File: src/rtl/serial_adder.sv
// serial_adder: bit-serial WIDTH-bit adder/subtractor built around one full-adder slice.
// Operands are loaded in parallel on start, then processed LSB-first, one bit per cycle.
// The result registers update once, at the end of the operation.
//
// Ports:
//   clk    - rising-edge clock
//   rst    - asynchronous active-high reset
//   start  - launch request, sampled only in idle
//   sub    - 0: a + b + c_in, 1: a - b (c_in ignored)
//   a, b   - WIDTH-bit operands, sampled with start
//   c_in   - carry-in for add, sampled with start
//   busy   - high while bits are being processed
//   done   - one-cycle pulse when sum/c_out/ovf update
//   sum    - result of the last completed operation
//   c_out  - carry out of the MSB (for subtract, 1 means no borrow)
//   ovf    - two's-complement overflow
module serial_adder #(
  parameter int unsigned WIDTH = 8
) (
  input  logic             clk,
  input  logic             rst,
  input  logic             start,
  input  logic             sub,
  input  logic [WIDTH-1:0] a,
  input  logic [WIDTH-1:0] b,
  input  logic             c_in,
  output logic             busy,
  output logic             done,
  output logic [WIDTH-1:0] sum,
  output logic             c_out,
  output logic             ovf
);

  localparam int unsigned CntW = $clog2(WIDTH + 1);
  localparam logic [CntW-1:0] CntLast = CntW'(WIDTH - 1);

  typedef enum logic [1:0] {StIdle, StRun, StDone} state_e;

  state_e           state_q, state_d;
  logic [WIDTH-1:0] opa_q, opa_d;
  logic [WIDTH-1:0] opb_q, opb_d;
  logic [WIDTH-1:0] acc_q, acc_d;
  logic             carry_q, carry_d;
  logic [CntW-1:0]  cnt_q, cnt_d;
  logic [WIDTH-1:0] sum_q, sum_d;
  logic             c_out_q, c_out_d;
  logic             ovf_q, ovf_d;

  logic             s_bit;
  logic             c_next;
  logic [WIDTH-1:0] acc_shift;

  // The single full-adder slice.
  always_comb begin
    s_bit  = opa_q[0] ^ opb_q[0] ^ carry_q;
    c_next = (opa_q[0] & opb_q[0]) | (opa_q[0] & carry_q) | (opb_q[0] & carry_q);
  end

  // New sum bit enters at the MSB; after WIDTH shifts the LSB result sits at bit 0.
  // Written as shift-then-overwrite so WIDTH=1 needs no special case.
  always_comb begin
    acc_shift            = acc_q >> 1;
    acc_shift[WIDTH-1]   = s_bit;
  end

  always_comb begin
    state_d = state_q;
    opa_d   = opa_q;
    opb_d   = opb_q;
    acc_d   = acc_q;
    carry_d = carry_q;
    cnt_d   = cnt_q;
    sum_d   = sum_q;
    c_out_d = c_out_q;
    ovf_d   = ovf_q;

    unique case (state_q)
      StIdle: begin
        if (start) begin
          state_d = StRun;
          opa_d   = a;
          // Subtract as a + ~b + 1.
          opb_d   = sub ? ~b : b;
          carry_d = sub ? 1'b1 : c_in;
          cnt_d   = '0;
        end
      end
      StRun: begin
        opa_d   = opa_q >> 1;
        opb_d   = opb_q >> 1;
        acc_d   = acc_shift;
        carry_d = c_next;
        cnt_d   = cnt_q + CntW'(1);
        if (cnt_q == CntLast) begin
          state_d = StDone;
          sum_d   = acc_shift;
          c_out_d = c_next;
          // carry_q is the carry entering the MSB on this last bit.
          ovf_d   = carry_q ^ c_next;
        end
      end
      StDone: begin
        state_d = StIdle;
      end
      default: begin
        state_d = StIdle;
      end
    endcase
  end

  always_ff @(posedge clk or posedge rst) begin
    if (rst) begin
      state_q <= StIdle;
      opa_q   <= '0;
      opb_q   <= '0;
      acc_q   <= '0;
      carry_q <= 1'b0;
      cnt_q   <= '0;
      sum_q   <= '0;
      c_out_q <= 1'b0;
      ovf_q   <= 1'b0;
    end else begin
      state_q <= state_d;
      opa_q   <= opa_d;
      opb_q   <= opb_d;
      acc_q   <= acc_d;
      carry_q <= carry_d;
      cnt_q   <= cnt_d;
      sum_q   <= sum_d;
      c_out_q <= c_out_d;
      ovf_q   <= ovf_d;
    end
  end

  assign busy  = (state_q == StRun);
  assign done  = (state_q == StDone);
  assign sum   = sum_q;
  assign c_out = c_out_q;
  assign ovf   = ovf_q;

endmodule

File: config.mk
export PLATFORM = asap7
export DESIGN_NAME = serial_adder
export DESIGN_NICKNAME = d
export VERILOG_FILES = /design/src/rtl/serial_adder.sv
export SDC_FILE = /design/constraint.sdc
export NUM_CORES = 1
export LEC_CHECK = 0
export BUFFER_PORTS_ARGS = -buffer_cell BUFx2_ASAP7_75t_R
export CAP_MARGIN = 5
export CELL_PAD_IN_SITES_DETAIL_PLACEMENT = 0
export CELL_PAD_IN_SITES_GLOBAL_PLACEMENT = 1
export CORE_MARGIN = 2
export CORE_UTILIZATION = 30
export CORNER = TC
export CTS_BUF_LIST = BUFx16f_ASAP7_75t_R
export CTS_CLUSTER_SIZE = 14
export DETAILED_ROUTE_END_ITERATION = 7
export GPL_TIMING_DRIVEN = 1
export PLACE_DENSITY = 0.58
export SYNTH_ARGS = -nofsm -noshare
export SYNTH_HDL_FRONTEND = slang
export SYNTH_SLANG_ARGS = --single-unit
export TNS_END_PERCENT = 1
File: constraint.sdc
# times in ps, capacitances in fF
create_clock -name clk -period 250 [get_ports clk]
set_input_delay 50 -clock clk [delete_from_list [all_inputs] [get_ports clk]]
set_output_delay 50 -clock clk [all_outputs]
set_load 1 [all_outputs]
* Word-level counts from Yosys, hierarchy flattened
Cells that the tools add are included.
** Word-level totals
- Bits in registers :: 41
- Input port bits :: 21
- Output and inout port bits :: 12
- Word-level logic and storage cells :: 42
** Operators by class
- Add/subtract/negate cells :: 1
- Equality and inequality tests :: 5
- Muxes and demuxes :: 13
- Bitwise gates (word level) :: 9
- Reduce and logical (&&, ||, !) cells :: 5
** Operators by type and width (number)
- case mux 8 bit (2 select lines) :: 2
- 2-to-1 mux 8 bit :: 3
- NOT 8 bit :: 1
- case mux 4 bit (2 select lines) :: 1
- AND reduction 2 bit :: 3
- adder 4 x 1 -> 4 bit (second input constant) :: 1
- equality test 4 x 3 -> 1 bit (second input constant) :: 1
- 2-to-1 mux 2 bit :: 2
- 2-to-1 mux 4 bit :: 1
- case mux 2 bit (2 select lines) :: 1
- bitwise AND 1 bit :: 3
- XOR 1 bit :: 3
- equality test 2 x 1 -> 1 bit (second input constant) :: 1
- equality test 2 bit (second input constant) :: 1
- logical NOT 2 bit :: 1
- 2-to-1 mux 1 bit :: 2
- inequality test 2 x 1 -> 1 bit (second input constant) :: 1
- inequality test 2 bit (second input constant) :: 1
- bitwise OR 1 bit :: 2
- case mux 1 bit (2 select lines) :: 1
- nonzero test 2 bit :: 1

* Depth between registers and ports, before layout
Gate-level depths: netlist of the first run.
- Word-level depth :: 4
- Depth in mapped cells :: 5
- Gate-level depth less buffers :: 5

* Least setup slack after synthesis of the first run
No wires, ideal clock.
- Kind :: register -> register
- Start :: register state_q[1]
- End :: register opa_q[2]
- Setup time :: 25.0 ps
- Data arrival time :: 211.0 ps
- Data required time :: 225.0 ps
- Path slack :: 14.1 ps
- Stages on the path, launching flop included :: 6
- Buffers on the path :: 1
- Clock period less this slack :: 235.9 ps
- Cells stage by stage :: DFFASRHQNx1 > INVx1 > BUFx2 > OR3x1 > OA211x2 > AOI21x1
** Between the ends
- Cells in the longest elaborated chain, start to end :: 3
- Elaborated cells on any way between the ends :: 6
- Classes of those cells :: eq/ne: 2; mux: 1; reduce/logical: 3
** RTL lines
- start: declaration :: RTL line 39 : state_e state_q, state_d;
- start signal: assignment :: RTL line 113 : state_q <= StIdle;
- start signal: assignment :: RTL line 123 : state_q <= state_d;
- equality test 2 x 1 -> 1 bit / logical NOT 2 bit (equally long branches) :: RTL line 77 : unique case (state_q)
- nonzero test 2 bit (no line) / inequality test 2 bit (equally long branches)
- AND reduction 2 bit (no line)
- end signal: assignment :: RTL line 124 : opa_q <= opa_d;
- end: declaration :: RTL line 40 : logic [WIDTH-1:0] opa_q, opa_d;
Parallel ways exist; a longest one is shown, timed or not.
A chain may end at the register's enable or synchronous reset.

* Worst setup path after layout of the first run
- Start :: register state_q[1]
- End :: output done
** Between the ends
- Cells in the longest elaborated chain, start to end :: 1
** RTL lines
- equality test 2 bit :: RTL line 136 : assign done = (state_q == StDone);
- end: declaration :: RTL line 28 : output logic done,
Every way passes these cells.

==> qor.yml, run 1 <==
critPathTopFamily: "flip-flops"
synth_cell_types: 27
via_per_inst: 5.59
drt_iter0_markers: 68
cts_root_buf: "BUFx16f"
clk_latency_ps: 41
die_h_um: 13.9
critPathLaunch: "state_q[1]$_DFFE_PP0P_"
cap_violations: 0
numPortBuffers: 32
cp_max_fo: 9
design_area_um2: 38.4
tns_ps: 0
final_nets: 302
grt_pass1_vias: 1842
die-area_um2: 194
core_um2: 95.5
worst-path-buf-inv: 3
synth_area_leader_cell: "DFFASRHQNx1"
holdWs_ps: 29.2
yosysSeqAreaShare: 0.514
p_leak_nw: 25.8
ant_nets: 0
syn_area_um2: 29.5
grt_overflow_total: 0
status: "finished clean"
skew_ps: 2.56
drive_above_1_share: 0.379
areaGrowthSynthToFinish_pct: 30.1
syn_area_per_cell_um2: 0.154
fin_cells: 352
fin_crit_sh: 0.970
cts_max_level: 2
dp_hpwl_um: 422
fmax_mhz: 4120
cp_cell_sequence: "INVx2, BUFx4f, AND2x2, BUFx2"
dpl_cell_area_um2: 36.2
clkSlewWorstSetupHoldPaths_ps: 10
ys_ff_latch: 40
cts_sinks: 40
grt.total_usage: 0.0363
cts_tree: "built"
fillers: 521
cts_hold_buf: 0
synth_top_area_frac: 0.514
crit_path_end_kind: "output pin"
start_util: 0.309
synth_ff_type: "DFFASRHQNx1"
cellPowerDensity_nw_per_um2: 28000
period_minus_slack_ps: 242
num_vias: 1968
antennaDiodeCount: 0
critPathSlowestCell: "DFFASRHQNx1"
ys_warn_count: 1
r2r_start: "cnt_q[1]$_DFFE_PP0P_"
std_cell_rows: 36
drt_pre_antenna_iters: 3
gp_congestion: 0.509
cpPeakStageDelay_ps: 66
async_reset_ff_frac: 1.00
finalSetupViolations: 0
dpl.cell_count: 341
synthTopCellsByArea: "DFFASRHQNx1 51%, AOI21x1 9.5%, INVx1 5.3%"
worstSetupPathType: "flop to output pin"
wl_um: 555
slew_viol_final: 0
max-clock-path-buffers: 2
grt_pass1_wl_um: 919
slew_headroom: 0.731
avgRoutedWirePerCell_um: 1.58
die_x_um: 13.9
numCtsBuffers: 5
cp.arrival_ps: 192
min-delay-path-class: "input port to async pin"
ir_drop_mv: 5.77
netlist_instances: 192
grt_max_degree: 32
cp.required_ps: 200
drcViolationCount: 0
max_slew.worst_pin.slew_ps: 86.0
finalHoldViolCount: 0
cp-start-kind: "flop"
mostFrequentLayoutCells: "40 x DFFASRHQNx1, 40 x TIEHIx1, 34 x INVx1, 32 x BUFx2, 24 x AOI21x1"
io_pins: 33
through the flow:
stage          setup slack [ps]   util  total power, mW
2_1_floorplan              14.1      -            0.754
3_3_place_gp               6.53  0.379            0.856
3_5_place_dp               7.87  0.379            0.857
4_1_cts                   -1.31  0.399             1.08
5_1_grt                 -0.0464  0.402             1.12
6_report                   7.51  0.402             1.07
registers in the layout, summed over array words and instances (netlist names):
name and flops:
opa_q 8, opb_q 8, sum 8, acc_q 7
cnt_q 4, state_q 2, c_out 1, carry_q 1
ovf 1
per-layer routing:
layer / vias up / track usage / routed length [µm]
M7: - / 0 / 0
M6: 0 / 0 / 0
M5: 0 / 0.0125 / 17
M4: 14 / 0.0187 / 45
M3: 75 / 0.0640 / 245
M2: 1109 / 0.0837 / 246
M1: 770 / - / -
kinds of logic (layout without fill, tap and decap cells):
group,after synthesis,after routing,synth area share
adders and majority gates,1,1,0.00691
and+or+nand+nor,41,41,0.124
xor gates and xnor gates,9,9,0.0489
DFF,40,40,0.514
AOI/OAI and AO/OA,53,53,0.219
buffers and inverters,47,96,0.0859
other,1,40,0.00148
synthesized netlist by cell type, drive strengths merged, types with 5 or more instances:
| master | count |
|---|---|
| OA21 | 5 |
| AOI21 | 24 |
| AND3 | 13 |
| OA211 | 7 |
| OA222 | 7 |
| AND2 | 12 |
| INV | 37 |
| DFFASRHQN | 40 |
| BUF | 10 |
| AO21 | 5 |
| XNOR2 | 7 |
| OR3 | 9 |
worst register-to-register path, stage by stage, from the launching register on:
cell	delay, ps
DFFASRHQNx1	62
OR3x1	40
OR4x2	50
BUFx3	29
AND2x2	28
AOI21x1	12
path summary, 6_finish.rpt:
| check | slack [ps] | endpoint | cells after the start |
|---|---|---|---|
| max reg2reg | 11 | c_out$_DFFE_PP0P_ | 5 |
| min reg2reg | 57 | opa_q[3]$_DFFE_PP0P_ | 1 |
| max | 8 | done | 4 |
| max in group asynchronous | 147 | cnt_q[0]$_DFFE_PP0P_ | 3 |
| min | 29 | sum[6]$_DFFE_PP0P_ | 2 |
| min in group clk | 49 | opa_q[4]$_DFFE_PP0P_ | 4 |
report_power, final:
part | leakage (nW) | switching (mW) | internal (mW) | total, mW
clock | 2.66 | 0.0745 | 0.140 | 0.214
sequential | 7.03 | 0.0620 | 0.312 | 0.375
combinational | 16.1 | 0.223 | 0.262 | 0.486
total | 25.8 | 0.360 | 0.715 | 1.07
what timing repair did:
| item | 4_1_cts | 5_1_grt |
|---|---|---|
| resized for setup | 3 | 3 |
| pin swaps | 1 | 0 |
| setup buffers | 1 | 3 |
| endpoints found under the setup margin | 1 | 2 |
cell type report:
cell class / count / area (µm²) / area share
sequential: 40 / 15.2 / 0.395
clock inverter: 2 / 0.117 / 0.00304
clock buffer: 5 / 1.60 / 0.0417
tap: 72 / 2.10 / 0.0546
multi-input combinational: 104 / 11.8 / 0.307
timing repair buffer: 52 / 4.23 / 0.110
inverter: 37 / 1.68 / 0.0436
tie: 40 / 1.75 / 0.0455
(Power assumes the default switching activity.)
==> run 2, diff against run 1 <==
Settings changed: ABC_AREA set to 1.
==> qor.yml, run 2 <==
status: "finished clean"
yosysSeqAreaShare: 0.450  # -0.0632
synth_cell_types: 22  # -19%
grt_pass1_vias: 2048  # +11%
cellPowerDensity_nw_per_um2: 26900  # -3.8%
num_vias: 2057  # +4.5%
numCtsBuffers: 5  # unchanged
hold_depth: 2
ant_nets: 0  # unchanged
slew_viol_final: 0  # unchanged
period_minus_slack_ps: 236  # -6.26 ps
yosys-top-cells-count: "40 x DFFASRHQNx1, 37 x INVx1, 32 x NOR2x1"
synth_top_area_frac: 0.450  # -0.0632
core_um2: 108  # +13%
dp_hpwl_um: 447  # +5.7%
cp_max_fo: 4  # -5
r2r_start: "state_q[1]$_DFFE_PP0P_"
seq_area_um2: 15.2  # unchanged
multi_input_area_um2: 15.5  # +32%
synth_area_leader_cell: "DFFASRHQNx1"
fin_crit_sh: 0.945  # -0.0251
areaGrowthSynthToFinish_pct: 24.5
finalSetupViolations: 0  # unchanged
syn_area_um2: 33.7  # +14%
cp.arrival_ps: 186  # -6 ps
clk_latency_ps: 41  # about the same
worstSetupPathType: "flop to output pin"
p_leak_nw: 27.4  # +6.2%
cap_violations: 0  # unchanged
cts_root_buf: "BUFx16f"
critPathSlowestCell: "DFFASRHQNx1"
drive_above_1_share: 0.241  # -0.138
critPathTopFamily: "flip-flops"
cts_resized: 0  # -3
cp_cell_sequence: "INVx1, NOR2x2, BUFx2"
die_x_um: 14.6  # +4.8%
ys_ff_latch: 40  # unchanged
slew_headroom: 0.612  # -0.119
via_per_inst: 5.25  # -6.1%
max_slew.worst_pin.slew_ps: 124  # +38.1 ps
fmax_mhz: 4230  # +2.7%
skew_ps: 2.75  # +0.191 ps
crit_path_end_kind: "output pin"
std_cell_rows: 38  # +5.6%
synthTopCellsByArea: "DFFASRHQNx1 45%, OAI21x1 9.0%, NOR2x1 8.3%"
netlist_instances: 236  # +23%
r2r_end: "sum[6]$_DFFE_PP0P_"
hold_start: "a[7]"
critPathLaunch: "state_q[1]$_DFFE_PP0P_"
rrSetupSlack_ps: 18  # +7 ps
ys_warn_count: 1  # unchanged
dpl_cell_area_um2: 40.1  # +11%
gp_congestion: 0.527  # +3.6%
avgRoutedWirePerCell_um: 1.52  # -3.7%
place_ws_ps: 24.4  # +16.5 ps
syn_area_per_cell_um2: 0.143  # -7.2%
fillers: 563  # +8.1%
drt_pre_antenna_iters: 3  # unchanged
finalHoldViolCount: 0  # unchanged
grt_overflow_total: 0  # unchanged
max-clock-path-buffers: 2  # unchanged
io_pins: 33  # unchanged
grt.total_usage: 0.0360  # -0.000213
grt_pass1_wl_um: 995  # +8.3%
worstRegToRegCells: 6  # +1
cp.required_ps: 200  # about the same
ir_drop_mv: 6.72  # +16%
cpPeakStageDelay_ps: 69  # +2 ps
mostFrequentLayoutCells: "40 x DFFASRHQNx1, 40 x TIEHIx1, 39 x INVx1, 32 x NOR2x1, 32 x BUFx2"
setup_ws_ps: 13.8  # +6.26 ps
antennaDiodeCount: 0  # unchanged
rsz0062_at_grt: "no"
async_reset_ff_frac: 1.00  # unchanged
cp-start-kind: "flop"
cts_hold_buf: 0  # unchanged
cts_tree: "built"
tns_ps: 0  # unchanged
total_power_mw: 1.13  # +5.0%
wl_um: 595  # +7.2%
synth_most_common_cell: "DFFASRHQNx1"
final_nets: 337  # +12%
drt_iter0_markers: 35  # -49%
worst-path-buf-inv: 2  # -1
grt_max_degree: 41  # +28%
post-route-util: 0.388  # -0.0143
synth_ff_type: "DFFASRHQNx1"
min-delay-path-class: "input port to flop"
design_area_um2: 41.9  # +9.1%
cts_max_level: 2  # unchanged
cts_sinks: 40  # unchanged
hold-path-endpoint: "opa_q[7]$_DFFE_PP0P_"
clkSlewWorstSetupHoldPaths_ps: 12  # about the same
die_h_um: 14.6  # +4.8%
numPortBuffers: 32  # unchanged
start_util: 0.312  # +0.00254
die-area_um2: 213  # +9.9%
drcViolationCount: 0  # unchanged
[run 2: worst max-delay path by stage]
stage,end,cells past startpoint
floorplan,opb_q[0]$_DFFE_PP0P_,5
global placement,cnt_q[3]$_DFFE_PP0P_,5
detailed placement,cnt_q[3]$_DFFE_PP0P_,5
CTS,busy,3
global route,busy,3
finish,busy,3
[run 2: kinds of logic (layout without fill, tap and decap cells)]
| family | count (synthesis) | after routing | synth area share |
|---|---|---|---|
| AND/OR/NAND/NOR | 82 | 82 | 0.236 |
| AO/OA/AOI/OAI | 51 | 51 | 0.171 |
| buffers and inverters | 51 | 92 | 0.0871 |
| flip-flops | 40 | 40 | 0.450 |
| XOR/XNOR | 10 | 10 | 0.0476 |
| adder cells (fa/ha/maj) | 1 | 1 | 0.00606 |
| other | 1 | 40 | 0.00130 |
[run 2: routing by layer]
metal,share of wire,vias up,routed length [µm],global-route usage
M6,0,0,0,0
M1,-,839,-,-
M5,0.044,0,26,0.0131
M3,0.48,57,288,0.0729
M2,0.41,1137,245,0.0738
M4,0.055,24,33,0.0161
M7,0,-,0,0
[run 2: final cells by class]
cell class              count  share of cell area
clock buffers               5              0.0383
clock inverters             3             0.00348
inverters                  39              0.0414
multi-input cells         144               0.371
flip-flops and latches     40               0.362
well taps                  76              0.0529
tie cells                  40              0.0418
repair buffers             45              0.0898
[run 2: what timing repair did]
action	in CTS	in global routing
setup endpoints to repair	1	0
setup buffers	1	0
hold endpoints to repair	0	0
[run 2: through the flow]
step / hold WS, ps / instances
after floorplan: 56.4 / 275
after global placement: 64.8 / 383
after detailed placement: 65.3 / 383
after CTS: 28.1 / 392
after global routing: 27.9 / 392
final: 28.5 / 392
[run 2: where the power goes]
part | switching, mW | total (mW) | internal [mW]
Clock | 0.0757 | 0.216 | 0.140
Sequential | 0.0460 | 0.355 | 0.309
Combinational | 0.327 | 0.557 | 0.231
==> run 3, diff against run 2 <==
Settings changed: PLACE_DENSITY 0.58 to 0.6.
Clock period 250 ps to 210 ps, I/O delays scaled along.
==> qor.yml, run 3 (synthesized netlist as in run 2, its figures left out) <==
cp_max_fo: 3  # -1
io_pins: 33  # unchanged
crit_path_end_kind: "output pin"
clk_latency_ps: 41  # about the same
setup_ws_ps: -2.29  # -16.1 ps
ir_drop_mv: 9.37  # +40%
cts_root_buf: "BUFx16f"
cpPeakStageDelay_ps: 63  # -6 ps
via_per_inst: 5.16  # -1.8%
drt_pre_antenna_iters: 2  # -1
cp.arrival_ps: 170  # -16 ps
holdWs_ps: 21.5  # -7.05 ps
status: "finished, violations left"
grt_pass1_vias: 2018  # -1.5%
ant_nets: 0  # unchanged
critPathSlowestCell: "DFFASRHQNx1"
finalSetupViolations: 1  # +1
grt_pass1_wl_um: 979  # -1.6%
critPathTopFamily: "flip-flops"
slew_headroom: 0.748  # +0.136
num_vias: 2088  # +1.5%
antennaDiodeCount: 0  # unchanged
cp_cell_sequence: "INVx2, BUFx3, NOR2x1, BUFx3"
avgRoutedWirePerCell_um: 1.47  # -3.2%
std_cell_rows: 38  # unchanged
fin_crit_sh: 1.01
drt_iter0_markers: 22  # -37%
clkSlewWorstSetupHoldPaths_ps: 12  # about the same
grt_overflow_total: 0  # unchanged
slew_viol_final: 0  # unchanged
grt.total_usage: 0.0353  # -0.000740
max_slew.worst_pin.slew_ps: 80.6  # -43.5 ps
die_h_um: 14.6  # unchanged
drcViolationCount: 0  # unchanged
die-area_um2: 213  # unchanged
critPathLaunch: "state_q[0]$_DFFE_PP0P_"
max-clock-path-buffers: 2  # unchanged
violations: "setup timing"
r2r_start: "state_q[1]$_DFFE_PP0P_"
cellPowerDensity_nw_per_um2: 32500  # +21%
mostFrequentLayoutCells: "40 x DFFASRHQNx1, 40 x TIEHIx1, 38 x INVx1, 32 x NOR2x1, 30 x BUFx2"
areaGrowthSynthToFinish_pct: 28.9
cp-start-kind: "flop"
fmax_mhz: 4710
numPortBuffers: 32  # unchanged
worstSetupPathType: "flop to output pin"
final_nets: 350  # +3.9%
period_minus_slack_ps: 212
finalHoldViolCount: 0  # unchanged
fillers: 562  # -0.18%
start_util: 0.312  # unchanged
min-delay-path-class: "input port to flop"
cts_hold_buf: 0  # unchanged
cts_max_level: 2  # unchanged
worst_path_most_repeated_cell: "BUFx3"
wl_um: 595  # unchanged
cp.required_ps: 168  # -32 ps
drive_above_1_share: 0.277  # +0.0361
grt_max_degree: 41  # unchanged
p_leak_nw: 30.0  # +9.4%
skew_ps: 3.10  # +0.350 ps
gp_congestion: 0.532  # +0.97%
numCtsBuffers: 5  # unchanged
core_um2: 108  # unchanged
hold_start: "a[7]"
cts_sinks: 40  # unchanged
total_power_mw: 1.41  # +25%
worst-path-buf-inv: 3  # +1
dp_hpwl_um: 456  # +2.1%
rsz0062_at_grt: "yes"
cap_violations: 0  # unchanged
cts_tree: "built"
die_x_um: 14.6  # unchanged
-- run 3: path summary, 6_finish.rpt --
path	end	slack, ps	cells past startpoint
worst min-delay path	opa_q[7]$_DFFE_PP0P_	21	2
worst max register to register	sum[1]$_DFFE_PP0P_	0.7	5
worst max-delay path	done	-2	4
max in group asynchronous	state_q[0]$_DFFE_PP0P_	152	3
worst min register to register	sum[6]$_DFFE_PP0P_	66	3
min in group asynchronous	sum[6]$_DFFE_PP0P_	28	3
-- run 3: area by class of cell --
cell class,count,area [µm²],share of cell area
Tie cell,40,1.75,0.0403
Tap cell,76,2.22,0.0511
Clock inverter,3,0.146,0.00336
Multi-Input combinational cell,144,15.5,0.358
Inverter,39,1.75,0.0403
Clock buffer,5,1.60,0.0370
Timing Repair Buffer,58,5.22,0.120
Sequential cell,40,15.2,0.349
-- run 3: timing repair --
action,in CTS,in global routing
resized for setup,2,2
setup buffers,1,0
endpoints found under the setup margin,2,15
pin swaps,0,1
endpoints found under the hold margin,0,0
-- run 3: power breakdown --
| part | leakage, nW | switching, mW | internal [mW] |
|---|---|---|---|
| Sequential | 6.69 | 0.0499 | 0.367 |
| Clock | 2.66 | 0.0891 | 0.167 |
| Combinational | 20.6 | 0.404 | 0.333 |
| Total | 30.0 | 0.543 | 0.868 |
-- run 3: routing by layer --
metal  routed length (µm)  vias to the layer above  track usage  part of all wire
M6                      0                        0            0                 0
M4                     43                       16       0.0163             0.072
M7                      0                        -            0                 0
M1                      -                      865            -                 -
M3                    286                       65       0.0688              0.48
M2                    247                     1142       0.0775              0.42
M5                     18                        0      0.00985             0.030
-- run 3: per-stage QoR --
| step | setup TNS (ps) | setup slack, ps | instance area (µm²) | cells | util |
|---|---|---|---|---|---|
| global route | -31.2 | -8.63 | 43.4 | 405 | 0.402 |
| floorplan | -110 | -9.58 | 35.4 | 275 | - |
| finish | -2.29 | -2.29 | 43.4 | 405 | 0.402 |
| CTS | -4.30 | -4.30 | 43.4 | 405 | 0.401 |
| global placement | 0 | 9.62 | 41.4 | 396 | 0.384 |
| detailed placement | 0 | 5.25 | 41.4 | 396 | 0.384 |
